<file path="config.mk">
export PLATFORM = asap7
export DESIGN_NAME = ghash_ctrl
export DESIGN_NICKNAME = d
export VERILOG_FILES = /design/src/rtl/ghash_ctrl.sv
export SDC_FILE = /design/constraint.sdc
export NUM_CORES = 1
export LEC_CHECK = 0
export BUFFER_PORTS_ARGS = -buffer_cell BUFx2_ASAP7_75t_R
export CAP_MARGIN = 20
export CORE_MARGIN = 0.5
export CORE_UTILIZATION = 33
export CORNER = TC
export DETAILED_ROUTE_END_ITERATION = 8
export PLACE_DENSITY_LB_ADDON = 0.1
export SYNTH_ARGS = -nofsm -noshare
export SYNTH_HDL_FRONTEND = slang
export SYNTH_SLANG_ARGS = --single-unit
</file>
<file path="constraint.sdc">
# times in ps, capacitances in fF
create_clock -name clk -period 280 [get_ports clk]
set_input_delay 28 -clock clk [delete_from_list [all_inputs] [get_ports clk]]
set_output_delay 28 -clock clk [all_outputs]
set_load 0.5 [all_outputs]
</file>
<file path="src/rtl/ghash_ctrl.sv">
// Sequencing FSM for the GHASH datapath: load H, clear, fold AAD/CT/length blocks, pulse done.
// Optional abort input and flush state are compiled in when GHASH_CTRL_ABORT_EN is defined.
module ghash_ctrl #(
    parameter int CNT_W = 16
) (
    input  logic             clk,
    input  logic             rst,
    input  logic             start,
    input  logic [CNT_W-1:0] aad_blocks,
    input  logic [CNT_W-1:0] ct_blocks,
    input  logic             in_valid,
`ifdef GHASH_CTRL_ABORT_EN
    input  logic             abort,
`endif
    output logic             in_ready,
    output logic             h_reg_en,
    output logic [1:0]       mux_sel,
    output logic             ac_reg_en,
    output logic             ac_clr,
    output logic             s_clr,
    output logic             s_reg_en,
    output logic             busy,
    output logic             done
);

    typedef enum logic [3:0] {
        IDLE,
        LOAD_H,
        CLR,
        AAD_ACC,
        AAD_MUL,
        CT_ACC,
        CT_MUL,
        LEN_ACC,
        LEN_MUL,
        DONE
`ifdef GHASH_CTRL_ABORT_EN
        , FLUSH
`endif
    } state_t;

    localparam logic [1:0] SEL_AAD = 2'b00;
    localparam logic [1:0] SEL_CT  = 2'b01;
    localparam logic [1:0] SEL_LEN = 2'b10;

    // Per-state output image; acc marks the handshaking accumulate states.
    typedef struct packed {
        logic       h_reg_en;
        logic [1:0] mux_sel;
        logic       acc;
        logic       len;
        logic       ac_clr;
        logic       s_clr;
        logic       s_reg_en;
        logic       busy;
        logic       done;
    } out_t;

    state_t           state, state_nx;
    logic [CNT_W-1:0] a_cnt, a_nx;
    logic [CNT_W-1:0] c_cnt, c_nx;
    out_t             outs;

    function automatic out_t decode(input state_t s);
        out_t o;
        o      = '0;
        o.busy = (s != IDLE);
        case (s)
            LOAD_H:  o.h_reg_en = 1'b1;
            CLR: begin
                o.ac_clr = 1'b1;
                o.s_clr  = 1'b1;
            end
            AAD_ACC: begin
                o.mux_sel = SEL_AAD;
                o.acc     = 1'b1;
            end
            AAD_MUL: begin
                o.mux_sel  = SEL_AAD;
                o.s_reg_en = 1'b1;
            end
            CT_ACC: begin
                o.mux_sel = SEL_CT;
                o.acc     = 1'b1;
            end
            CT_MUL: begin
                o.mux_sel  = SEL_CT;
                o.s_reg_en = 1'b1;
            end
            LEN_ACC: begin
                o.mux_sel = SEL_LEN;
                o.len     = 1'b1;
            end
            LEN_MUL: begin
                o.mux_sel  = SEL_LEN;
                o.s_reg_en = 1'b1;
            end
            DONE:    o.done = 1'b1;
`ifdef GHASH_CTRL_ABORT_EN
            FLUSH: begin
                o.ac_clr = 1'b1;
                o.s_clr  = 1'b1;
            end
`endif
            default: ;
        endcase
        return o;
    endfunction

    // NOTE: every signal written here gets a default first so no latch is inferred.
    always_comb begin
        state_nx = state;
        a_nx     = a_cnt;
        c_nx     = c_cnt;
        case (state)
            IDLE: begin
                if (start) begin
                    state_nx = LOAD_H;
                    a_nx     = aad_blocks;
                    c_nx     = ct_blocks;
                end
            end
            LOAD_H:  state_nx = CLR;
            CLR: begin
                if (a_cnt != '0)      state_nx = AAD_ACC;
                else if (c_cnt != '0) state_nx = CT_ACC;
                else                  state_nx = LEN_ACC;
            end
            AAD_ACC: begin
                if (in_valid) begin
                    a_nx     = a_cnt - 1'b1;
                    state_nx = AAD_MUL;
                end
            end
            AAD_MUL: begin
                if (a_cnt != '0)      state_nx = AAD_ACC;
                else if (c_cnt != '0) state_nx = CT_ACC;
                else                  state_nx = LEN_ACC;
            end
            CT_ACC: begin
                if (in_valid) begin
                    c_nx     = c_cnt - 1'b1;
                    state_nx = CT_MUL;
                end
            end
            CT_MUL:  state_nx = (c_cnt != '0) ? CT_ACC : LEN_ACC;
            LEN_ACC: state_nx = LEN_MUL;
            LEN_MUL: state_nx = DONE;
            default: state_nx = IDLE;
        endcase
`ifdef GHASH_CTRL_ABORT_EN
        if (abort && (state != IDLE)) state_nx = FLUSH;
`endif
    end

    // Outputs are registered from the next-state decode, so they line up with state.
    // NOTE: sequential state uses non-blocking assignments only.
    always_ff @(posedge clk or negedge rst) begin
        if (!rst) begin
            state <= IDLE;
            a_cnt <= '0;
            c_cnt <= '0;
            outs  <= '0;
        end else begin
            state <= state_nx;
            a_cnt <= a_nx;
            c_cnt <= c_nx;
            outs  <= decode(state_nx);
        end
    end

    assign in_ready  = outs.acc;
    assign ac_reg_en = outs.len | (outs.acc & in_valid);
    assign h_reg_en  = outs.h_reg_en;
    assign mux_sel   = outs.mux_sel;
    assign ac_clr    = outs.ac_clr;
    assign s_clr     = outs.s_clr;
    assign s_reg_en  = outs.s_reg_en;
    assign busy      = outs.busy;
    assign done      = outs.done;

endmodule
</file>
=== Word level (Yosys, flattened, before mapping) ===
Cells that the tools add are included.
Widths: inputs -> output; s select.

* Register bits: 46
* Input bits: 36
* Output and inout bits: 10
* Word-level logic and storage cells: 68

* $add $sub $neg: 2
* Eq/ne operators: 20
* Muxes and demuxes: 19
* Bitwise operators: 2
* Reductions and logical operators: 13

{| class="wikitable"
|+ Operators by type and width
! kind !! count
|-
| $mux 16 || 4
|-
| $pmux 16 s2 || 2
|-
| $eq 4x3->1 const B || 8
|-
| $pmux 4 s8 || 1
|-
| $reduce_bool 16->1 || 2
|-
| $sub 16x1->16 const B || 2
|-
| $eq 4x2->1 const B || 4
|-
| $mux 4 || 4
|-
| $eq 4x4->1 const B || 3
|-
| $eq 4x1->1 const B || 2
|-
| $reduce_or 2->1 || 4
|-
| $ne 2x2->1 const B || 3
|-
| $reduce_and 3->1 || 2
|-
| $mux 1 || 5
|-
| $logic_not 4->1 || 1
|-
| $mux 2 || 2
|-
| $pmux 2 s2 || 1
|-
| $reduce_bool 2->1 || 2
|-
| $reduce_bool 4->1 || 1
|-
| $reduce_or 3->1 || 1
|-
| $and 1x1->1 || 1
|-
| $or 1x1->1 || 1
|}

=== Depth between registers and ports, before layout ===
Gate-level depths: netlist of the first run.

* Word-level depth: 7
* Gate-level depth with buffers: 9
* Mapped depth without buffers: 6

=== Worst setup path after synthesis of the first run ===
OpenSTA, ideal clock, no wires.

* Path type: reg2reg
* From: register state[1]
* To: register a_cnt[14]
* Library setup time: 28.6 ps
* Data arrival time: 265.3 ps
* Data required time: 251.4 ps
* Slack: -13.9 ps
* Cell stages (with the launch flop): 9
* Buffers on the path: 3
* Period minus slack after synthesis: 293.9 ps
* Cell sequence: DFFASRHQNx1 -> BUFx3 -> INVx1 -> AND3x2 -> AO21x1 -> BUFx3 -> BUFx4f -> OAI21x1 -> AOI22x1

* Word-level cells in the longest chain between the ends: 3
* Elaborated cells between the ends (all ways): 7
* Classes of those cells: eq/ne (3); mux (1); reduce/logical (3)

{| class="wikitable"
|+ RTL lines
! item !! RTL line !! source
|-
| from (decl) || 59 || <nowiki>state_t state, state_nx;</nowiki>
|-
| from (signal assigned) || 165 || <nowiki>state <= state_nx;</nowiki>
|-
| $eq 4x2->1 or $logic_not 4->1 (tied branches) || 115 || <nowiki>case (state)</nowiki>
|-
| $ne 2x2->1 (no source line) or $reduce_bool 2->1 (tied branches) || -- ||
|-
| $reduce_and 3->1 (no source line) || -- ||
|-
| to (signal assigned) || 166 || <nowiki>a_cnt <= a_nx;</nowiki>
|-
| to (decl) || 60 || <nowiki>logic [CNT_W-1:0] a_cnt, a_nx;</nowiki>
|}

Parallel ways exist; a longest one is shown, timed or not.
A chain may end at the register's enable or synchronous reset.

=== Worst setup path after layout of the first run ===
* From: register a_cnt[5]
* To: register outs, in the netlist mux_sel[1]

* Word-level cells in the longest chain between the ends: 6
* Elaborated cells between the ends (all ways): 10
* Classes of those cells: eq/ne (4); mux (3); reduce/logical (3)

{| class="wikitable"
|+ RTL lines
! item !! RTL line !! source
|-
| $reduce_bool 16->1 * || 125, 136 ||
|-
| $mux 4 * || 136 || <nowiki>if (a_cnt != '0) state_nx = AAD_ACC;</nowiki>
|-
| $pmux 4 s8 * || 115 ||
|-
| $eq 4x3->1 or $eq 4x4->1 (tied branches) || 68 || <nowiki>case (s)</nowiki>
|-
| $reduce_or 2->1 (no source line) || -- ||
|-
| $pmux 2 s2 * || 68 ||
|-
| to (signal assigned) || 168 || <nowiki>outs <= decode(state_nx);</nowiki>
|-
| to (decl) || 62 || <nowiki>out_t outs;</nowiki>
|}

Mark *: on every way between the ends. The rest lies on a longest branch, timed or not.

==> results of run 1 <==
==> worst reg2reg max path, stage by stage, from the launching register on <==
cell	delay (ps)
DFFASRHQNx1	75
AND3x1	43
AND5x2	47
OAI21x1	13
AO22x2	37
AND3x4	31
AO21x2	25
==> per-layer routing <==
layer  GRT usage [%]  up-vias  wire (um)
M1                 -     1367          -
M7                 0        -          0
M2              17.0     1912        380
M4              2.41       26         48
M6                 0        0          0
M5              1.71        2         16
M3              15.1      134        444
==> flip-flops by register name (all words and copies together) (netlist names) <==
signal / count
busy: 1
a_cnt: 16
outs: 1
done: 1
state: 4
mux_sel: 2
h_reg_en: 1
s_reg_en: 1
ac_clr: 1
c_cnt: 16
in_ready: 1
==> final cells by class <==
cell class / count / area, um2
Sequential cell: 45 / 17.1
Fill cell: 717 / 71.7
Tie cell: 45 / 1.97
Clock buffer: 6 / 0.714
Inverter: 35 / 1.57
Clock inverter: 2 / 0.394
Multi-Input combinational cell: 204 / 22.2
Timing Repair Buffer: 131 / 11.1
Tap cell: 84 / 2.45
==> report_power, final <==
| part | internal [mW] | total (mW) | switching, mW |
|---|---|---|---|
| logic | 0.355 | 0.709 | 0.355 |
| registers | 0.310 | 0.373 | 0.0627 |
| clock network | 0.0516 | 0.121 | 0.0699 |
| total | 0.716 | 1.20 | 0.487 |
==> repair_timing <==
action	CTS	global route
hold buffers	22	3
endpoints found under the setup margin	1	3
endpoints found under the hold margin	22	3
setup buffers	1	9
pin swaps	0	0
resized for setup	0	1
==> cells in the mapped netlist, drive strengths merged <==
master	n	area [um2]
OR3	10	0.875
AOI22	23	3.35
NOR2	4	0.350
BUF	29	2.54
OA21	10	1.02
OA211	1	0.117
XOR2	3	0.496
AO21	32	2.81
DFFASRHQN	45	17.1
AND4	12	1.22
OAI21	18	2.10
INV	35	1.56
OR2	1	0.0875
OAI22	12	1.75
TIEHI	1	0.0437
MAJ	1	0.131
NAND2	24	2.10
AND5	4	0.816
AO32	5	0.583
AND2	13	1.14
AO22	4	0.539
AOI21	4	0.467
AND3	21	1.97
OR4	2	0.204
==> placed cells by master (no fill, tap or decap), drive strengths merged, types with 4 or more instances in the layout <==
master | Yosys | layout
OAI21 | 18 | 18
AND5 | 4 | 4
AOI21 | 4 | 4
NAND2 | 24 | 24
AOI22 | 23 | 23
AND4 | 12 | 12
AO21 | 32 | 32
BUF | 29 | 137
AO32 | 5 | 5
DFFASRHQN | 45 | 45
AND3 | 21 | 21
AO22 | 4 | 4
OA21 | 10 | 10
NOR2 | 4 | 4
INV | 35 | 36
TIEHI | 1 | 45
AND2 | 13 | 13
OR3 | 10 | 10
OAI22 | 12 | 12
==> kinds of logic (layout without fill, tap and decap cells) <==
logic type | Yosys count | count (layout) | synth area share (%)
other | 1 | 45 | 0.101
AOI/OAI and AO/OA | 109 | 109 | 29.4
DFF | 45 | 45 | 39.4
buffers and inverters | 64 | 174 | 9.45
adders and majority gates | 1 | 1 | 0.303
xor gates and xnor gates | 3 | 3 | 1.14
and+or+nand+nor | 91 | 91 | 20.2
==> through the flow <==
stage / hold slack, ps / instance area [um2] / setup WS, ps / TNS [ps]
after floorplan: 6.84 / 45.6 / -5.56 / -6.80
after global placement: 54.9 / 53.6 / 5.05 / 0
after detailed placement: 55.0 / 53.6 / 2.38 / 0
after CTS: 0.730 / 56.4 / 3.58 / 0
after global routing: 0.238 / 57.5 / 0.239 / 0
final: 3.07 / 57.5 / 6.77 / 0
==> path summary, 6_finish.rpt <==
kind                              end  slack [ps]  cells past startpoint
hold / removal              a_cnt[10]           3                      3
hold reg to reg              c_cnt[7]          60                      1
max in group asynchronous    a_cnt[2]         235                      1
setup / recovery           mux_sel[1]           7                      6
setup reg to reg           mux_sel[1]           7                      6
min in group asynchronous  mux_sel[1]           5                      1
==> impl_metrics.env, run 1 <==
export IMPL_crit_fanout=5
export IMPL_dp_hpwl_um=656
export IMPL_io_buffers=45
export IMPL_dieArea_um2=155
export IMPL_grt_pass1_wl_um=1440
export IMPL_power_density_nw_per_um2=20900
export IMPL_final_nets=503
export IMPL_cts_buffers=5
export IMPL_synth_seq_area_share_pct=39.4
export IMPL_critPathCaptureType="flop"
export IMPL_wl_per_cell_um=1.61
export IMPL_hp_start="aad_blocks[10]"
export IMPL_critPathLaunchType="flop"
export IMPL_clock_skew_ps=3.87
export IMPL_io_pins=46
export IMPL_start_util_pct=33.5
export IMPL_drc=0
export IMPL_synthDistinctLibCells=34
export IMPL_cts_max_level=2
export IMPL_grt_pass1_vias=3148
export IMPL_grt_use_total_pct=7.42
export IMPL_rows=42
export IMPL_placed_cells=509
export IMPL_final_cells=552
export IMPL_wl_um=889
export IMPL_ir_worst_vdd_v=0.00486
export IMPL_ys_ff_latch=45
export IMPL_setup_viol=0
export IMPL_drt_pass1_iterations=4
export IMPL_final_period_utilization_pct=97.6
export IMPL_grt_start_max_net_pins=46
export IMPL_clockBufferDepth=2
export IMPL_avgViaCountPerCell=6.23
export IMPL_crit_type="flop to flop"
export IMPL_crit_slowest_cell="DFFASRHQNx1"
export IMPL_dieHeight_um=12.5
export IMPL_hold_viol=0
export IMPL_maxSlewViolCount=0
export IMPL_rsz0062_at_grt="false"
export IMPL_place_congestion=0.515
export IMPL_path_delay_family="simple AND/OR/NAND/NOR gates"
export IMPL_overflow=0
export IMPL_max_slew_margin_rel_pct=34.7
export IMPL_drtAntennaViolNets=0
export IMPL_crit_path_cell_trace="AND3x1 > AND5x2 > OAI21x1 > AO22x2 > AND3x4 > AO21x2"
export IMPL_startpoint="a_cnt[5]"
export IMPL_die_w_um=12.5
export IMPL_finish_utilization_pct=44.5
export IMPL_avgSynthCellArea_um2=0.138
export IMPL_cp_buffers_inverters=0
export IMPL_syn_inst=314
export IMPL_max_cap_violations=0
export IMPL_clock_fmax_mhz=3660
export IMPL_required_ps=338
export IMPL_p_leak_nw=43.6
export IMPL_hp_class="input pin to flop"
export IMPL_synth_area_um2=43.3
export IMPL_crit_arrival_ps=331
export IMPL_antennaDiodeCount=0
export IMPL_drive_above_1_share_pct=37.8
export IMPL_min_period_ps=273
export IMPL_power_mw=1.20
export IMPL_tritoncts="built"
export IMPL_core_area_um2=129
export IMPL_vias=3441
export IMPL_yosys_warnings=1
export IMPL_tightest_slew_ps=209
export IMPL_cts_root_buf="BUFx4"
export IMPL_cts_clk_slew_worst_paths_ps=28
export IMPL_drt_initial_drc_count=46
export IMPL_status="complete, no violations"
export IMPL_r2r_start="a_cnt[5]"
export IMPL_cts_sinks=45
export IMPL_crit_path_max_incr_delay_ps=75
export IMPL_areaGrowthSynthToFinish_pct=32.6
export IMPL_insertion_delay_ps=60
Power figures use the tool's default switching activity.
==> run 2, diff against run 1 <==
--- a/config.mk
+++ b/config.mk
@@ -5,6 +5,7 @@
 export SDC_FILE = /design/constraint.sdc
 export NUM_CORES = 1
 export LEC_CHECK = 0
+export ABC_CLOCK_PERIOD_IN_PS = 280
 export BUFFER_PORTS_ARGS = -buffer_cell BUFx2_ASAP7_75t_R
 export CAP_MARGIN = 20
 export CORE_MARGIN = 0.5
@@ -12,6 +13,7 @@
 export CORNER = TC
 export DETAILED_ROUTE_END_ITERATION = 8
 export PLACE_DENSITY_LB_ADDON = 0.1
+export SKIP_LAST_GASP = 1
 export SYNTH_ARGS = -nofsm -noshare
 export SYNTH_HDL_FRONTEND = slang
 export SYNTH_SLANG_ARGS = --single-unit
==> constraint.sdc (replaced) <==
# times in ps, capacitances in fF
create_clock -name clk -period 280 [get_ports clk]
set_input_delay 42 -clock clk [delete_from_list [all_inputs] [get_ports clk]]
set_output_delay 42 -clock clk [all_outputs]
set_load 0.5 [all_outputs]
==> run 2 against run 1 <==
  * Global-route usage shrank 0.12 points
  * Sequential power is essentially flat
  * Clock power shrank 12%
  * Sequential cell count is the same
  * Routed wire length grew 0.11%
  * Combinational power shrank 1%
  * Utilization shrank 1.7 points
  * First-iteration DRC count grew 30%
  * Non-clock buffer count shrank 25
  * Clock skew grew 0.15 ps
  * Register-to-register slack is essentially flat
  * Count of clock-buffer cells in the layout is the same
  * Critical endpoint unchanged
==> impl_metrics.env, run 2 (synthesis results as in run 1) <==
export IMPL_start_util_pct=33.5
export IMPL_core_area_um2=129
export IMPL_grt_pass1_wl_um=1430
export IMPL_clock_skew_ps=4.02
export IMPL_hp_class="input pin to flop"
export IMPL_wl_per_cell_um=1.69
export IMPL_switching_share_pct=40.8
export IMPL_final_common_cell="BUFx3"
export IMPL_critPathCaptureType="flop"
export IMPL_required_ps=322
export IMPL_pwr_share_seq_pct=31.7
export IMPL_rows=42
export IMPL_place_congestion=0.511
export IMPL_wl_um=890
export IMPL_drt_pass1_iterations=3
export IMPL_drc=0
export IMPL_grt_start_max_net_pins=46
export IMPL_cts_sinks=45
export IMPL_ir_worst_vdd_v=0.00396
export IMPL_clock_power_share_pct=9.0
export IMPL_path_delay_family="simple AND/OR/NAND/NOR gates"
export IMPL_tritoncts="built"
export IMPL_cts_root_buf="BUFx4"
export IMPL_p_leak_nw=41.7
export IMPL_avgViaCountPerCell=6.32
export IMPL_m4_usage_pct=1.99
export IMPL_drt_initial_drc_count=60
export IMPL_switching_power_uw=482
export IMPL_hold_viol=0
export IMPL_final_nets=478
export IMPL_power_density_nw_per_um2=21300
export IMPL_status="complete, no violations"
export IMPL_finish_utilization_pct=42.8
export IMPL_final_period_utilization_pct=97.6
export IMPL_clock_fmax_mhz=3660
export IMPL_dieHeight_um=12.5
export IMPL_drive_above_1_share_pct=34.3
export IMPL_insertion_delay_ps=59
export IMPL_rsz0062_at_grt="false"
export IMPL_dieArea_um2=155
export IMPL_final_cell_mix="BUFx3 (49), BUFx2 (46), DFFASRHQNx1 (45), TIEHIx1 (45), INVx1 (33)"
export IMPL_vias=3333
export IMPL_min_period_ps=273
export IMPL_m2_usage_pct=16.5
export IMPL_grt_pass1_vias=3081
export IMPL_crit_arrival_ps=315
export IMPL_maxSlewViolCount=0
export IMPL_areaGrowthSynthToFinish_pct=27.6
export IMPL_crit_path_cell_trace="AND3x1 > AND4x1 > AO32x1 > AO22x2 > AND3x4 > AO21x2"
export IMPL_power_frac_comb_pct=59.3
export IMPL_top_regs="a_cnt (16), c_cnt (16), state (4)"
export IMPL_antennaDiodeCount=0
export IMPL_max_slew_margin_rel_pct=33.0
export IMPL_cts_buffers=5
export IMPL_crit_path_max_incr_delay_ps=73
export IMPL_grt_util_m3_pct=15.3
export IMPL_final_fill_count=722
export IMPL_drtAntennaViolNets=0
export IMPL_max_cap_violations=0
export IMPL_stdcell_area_um2=55.3
export IMPL_io_buffers=45
export IMPL_setup_viol=0
export IMPL_critPathLaunchType="flop"
export IMPL_die_w_um=12.5
export IMPL_clockBufferDepth=2
export IMPL_tightest_slew_ps=214
export IMPL_postPlaceCellArea_um2=53.7
export IMPL_placed_cells=510
export IMPL_overflow=0
export IMPL_cts_max_level=2
export IMPL_p_int_uw=698
export IMPL_dp_hpwl_um=659
export IMPL_crit_type="flop to flop"
export IMPL_crit_slowest_cell="DFFASRHQNx1"
export IMPL_final_cells=527
export IMPL_cts_clk_slew_worst_paths_ps=28
export IMPL_grt_use_total_pct=7.31
export IMPL_crit_fanout=5
export IMPL_top_usage_layer="M2"
export IMPL_ctsHoldBuffers=0
export IMPL_cp_buffers_inverters=0
export IMPL_io_pins=46
run 2: repair_timing:
action / 4_1_cts / 5_1_grt
gates cloned: 0 / 0
setup buffers: 1 / 8
hold endpoints to repair: 0 / 0
setup endpoints to repair: 1 / 4
gates resized for setup: 0 / 1
run 2: path summary, 6_finish.rpt:
| kind | to | start | slack (ps) | cells past startpoint |
|---|---|---|---|---|
| worst max register to register | mux_sel[1] | c_cnt[5] | 7 | 6 |
| worst max-delay path | mux_sel[1] | c_cnt[5] | 7 | 6 |
| min in group asynchronous | mux_sel[1] | rst | 17 | 1 |
| max in group asynchronous | a_cnt[2] | rst | 217 | 1 |
| worst min-delay path | a_cnt[8] | aad_blocks[8] | 2 | 3 |
| worst min register to register | c_cnt[7] | c_cnt[7] | 61 | 1 |
run 2: metal layers:
layer | part of all wire (%) | wire, um
M5 | 2.2 | 20
M2 | 41 | 365
M4 | 6.1 | 54
M6 | 0 | 0
M7 | 0 | 0
M3 | 51 | 450
run 2: layout make-up:
cell class                      count  area [um2]  share of cell area, %
Clock buffer                        6       0.583                   1.05
Clock inverter                      2       0.175                  0.316
Inverter                           35        1.57                   2.85
Multi-Input combinational cell    204        22.2                   40.1
Sequential cell                    45        17.1                   30.9
Tap cell                           84        2.45                   4.43
Tie cell                           45        1.97                   3.56
Timing Repair Buffer              106        9.32                   16.9
run 2: worst register-to-register path: cells and delay by family (launching register included):
family          cells  stage delay, ps
flops               1              73
compound gates      3              75
simple gates        3             108
run 2: power groups by stage:
stage          Clock, mW  Sequential, mW  Combinational, mW
2_1_floorplan          0           0.399              0.512
3_3_place_gp           0           0.382              0.671
3_5_place_dp           0           0.382              0.675
4_1_cts            0.110           0.374              0.681
5_1_grt            0.115           0.380              0.734
6_report           0.106           0.375              0.700
run 2: stage by stage:
stage	power [mW]	TNS [ps]	hold slack, ps	worst slack, ps
global placement	1.05	0	60.8	5.27
global route	1.23	0	0.0163	0.101
finish	1.18	0	1.94	6.73
detailed placement	1.06	0	61.0	1.74
CTS	1.16	0	0.650	1.19
floorplan	0.911	-6.80	20.8	-5.56
==> run 3, diff against run 2 <==
--- a/config.mk
+++ b/config.mk
@@ -9,10 +9,10 @@
 export BUFFER_PORTS_ARGS = -buffer_cell BUFx2_ASAP7_75t_R
 export CAP_MARGIN = 20
 export CORE_MARGIN = 0.5
-export CORE_UTILIZATION = 33
+export CORE_UTILIZATION = 53
 export CORNER = TC
 export DETAILED_ROUTE_END_ITERATION = 8
-export PLACE_DENSITY_LB_ADDON = 0.1
+export PLACE_DENSITY_LB_ADDON = 0.15
 export SKIP_LAST_GASP = 1
 export SYNTH_ARGS = -nofsm -noshare
 export SYNTH_HDL_FRONTEND = slang
==> run 3 against run 2 <==
  * Combinational power grew 2%
  * Fmax about the same
  * Highest routed layer unchanged
  * Via count is 3.6% higher
  * Clock skew grew 2.7 ps
  * Total power rose by 1.1%
  * Critical path type unchanged
==> impl_metrics.env, run 3 (synthesis results as in run 1) <==
export IMPL_status="complete, no violations"
export IMPL_finish_utilization_pct=69.8
export IMPL_fin_ws_ps=6.92
export IMPL_die_w_um=10.0
export IMPL_io_buffers=45
export IMPL_r2r_start="state[0]"
export IMPL_io_pins=46
export IMPL_dp_hpwl_um=592
export IMPL_areaGrowthSynthToFinish_pct=28.6
export IMPL_final_period_utilization_pct=97.5
export IMPL_avgViaCountPerCell=6.61
export IMPL_crit_path_cell_trace="INVx3 > AND2x2 > AND3x4 > AO21x1 > BUFx6f > AND3x1 > OR3x1"
export IMPL_cts_clk_slew_worst_paths_ps=43
export IMPL_crit_type="flop to flop"
export IMPL_dieHeight_um=10.0
export IMPL_hp_class="input pin to flop"
export IMPL_tightest_slew_ps=205
export IMPL_post_place_ws_ps=-1.55
export IMPL_max_cap_violations=0
export IMPL_rsz0062_at_grt="false"
export IMPL_p_leak_nw=41.9
export IMPL_top_regs="a_cnt (16), c_cnt (16), state (4)"
export IMPL_antennaDiodeCount=0
export IMPL_final_cell_mix="BUFx2 (64), BUFx3 (51), DFFASRHQNx1 (45), TIEHIx1 (45), INVx1 (33)"
export IMPL_clock_fmax_mhz=3660
export IMPL_rr_worst_depth=7
export IMPL_clock_skew_ps=6.70
export IMPL_crit_slowest_cell="DFFASRHQNx1"
export IMPL_wl_per_cell_um=1.57
export IMPL_clockBufferDepth=2
export IMPL_grt_pass1_vias=3217
export IMPL_wl_um=822
export IMPL_min_period_ps=273
export IMPL_hold_depth=3
export IMPL_cts_buffers=5
export IMPL_crit_fanout=13
export IMPL_hp_start="ct_blocks[10]"
export IMPL_grt_use_total_pct=10.4
export IMPL_hold_viol=0
export IMPL_crit_path_max_incr_delay_ps=77
export IMPL_place_congestion=0.533
export IMPL_ir_worst_vdd_v=0.00682
export IMPL_startpoint="state[0]"
export IMPL_drive_above_1_share_pct=36.4
export IMPL_vias=3452
export IMPL_rows=33
export IMPL_drt_initial_drc_count=82
export IMPL_core_area_um2=79.9
export IMPL_dieArea_um2=101
export IMPL_power_density_nw_per_um2=21400
export IMPL_grt_pass1_wl_um=1370
export IMPL_drt_pass1_iterations=4
export IMPL_overflow=0
export IMPL_max_slew_margin_rel_pct=35.8
export IMPL_cts_max_level=2
export IMPL_drc=0
export IMPL_grt_start_max_net_pins=46
export IMPL_drtAntennaViolNets=0
export IMPL_maxSlewViolCount=0
export IMPL_cts_root_buf="BUFx2"
export IMPL_crit_arrival_ps=316
export IMPL_final_common_cell="BUFx2"
export IMPL_final_nets=491
export IMPL_required_ps=323
export IMPL_critPathLaunchType="flop"
export IMPL_critPathCaptureType="flop"
export IMPL_start_util_pct=54.3
export IMPL_insertion_delay_ps=58
export IMPL_cts_sinks=45
export IMPL_tritoncts="built"
export IMPL_setup_viol=0
run 3: path summary, 6_finish.rpt:
check                                  to  slack, ps
worst max register to register   a_cnt[0]          7
worst max-delay path             a_cnt[0]          7
worst min-delay path            c_cnt[10]          2
worst min register to register  c_cnt[11]         58
min in group asynchronous       a_cnt[10]         16
max in group asynchronous       c_cnt[15]        222
run 3: critical path: cells and delay by family, from the launching register on:
kind | cells | cell delay (ps)
AO/OA/AOI/OAI | 1 | 28
buffers and inverters | 2 | 46
flip-flops | 1 | 77
AND/OR/NAND/NOR | 4 | 105
run 3: area by class of cell:
cell class              instances  area [um2]
well taps                      66        1.92
repair buffers                119        10.0
fillers                       444        24.2
flip-flops and latches         45        17.1
inverters                      35        1.57
clock buffers                   7       0.773
multi-input cells             204        22.3
tie cells                      45        1.97
clock inverters                 1      0.0875
run 3: layer usage:
layer | vias up | GRT usage (%) | wire (um)
M2 | 1908 | 23.7 | 304
M6 | 0 | 0 | 0
M1 | 1344 | - | -
M5 | 0 | 1.61 | 14
M3 | 175 | 22.4 | 430
M4 | 25 | 2.74 | 73
M7 | - | 0 | 0
run 3: what timing repair did:
item,4_1_cts,5_1_grt
hold buffers,7,7
endpoints found under the setup margin,8,8
resized for setup,2,2
pin swaps,0,1
endpoints found under the hold margin,7,7
setup buffers,9,2
run 3: per-stage QoR:
stage / cell area, um2 / TNS (ps) / total power, mW / cells / hold WS, ps
final: 55.7 / 0 / 1.19 / 522 / 1.84
after global routing: 55.7 / 0 / 1.24 / 522 / 0.367
after CTS: 54.9 / 0 / 1.18 / 513 / 0.160
after detailed placement: 52.6 / -2.26 / 1.04 / 489 / 61.0
after global placement: 52.6 / 0 / 1.03 / 489 / 60.0
after floorplan: 45.6 / -6.80 / 0.911 / 358 / 20.8
run 3: power by group:
part / switching (mW) / internal, mW / total, mW / leakage [nW]
Combinational: 0.360 / 0.352 / 0.712 / 32.9
Sequential: 0.0573 / 0.309 / 0.366 / 7.93
Clock: 0.0658 / 0.0499 / 0.116 / 1.06
Total: 0.483 / 0.711 / 1.19 / 41.9
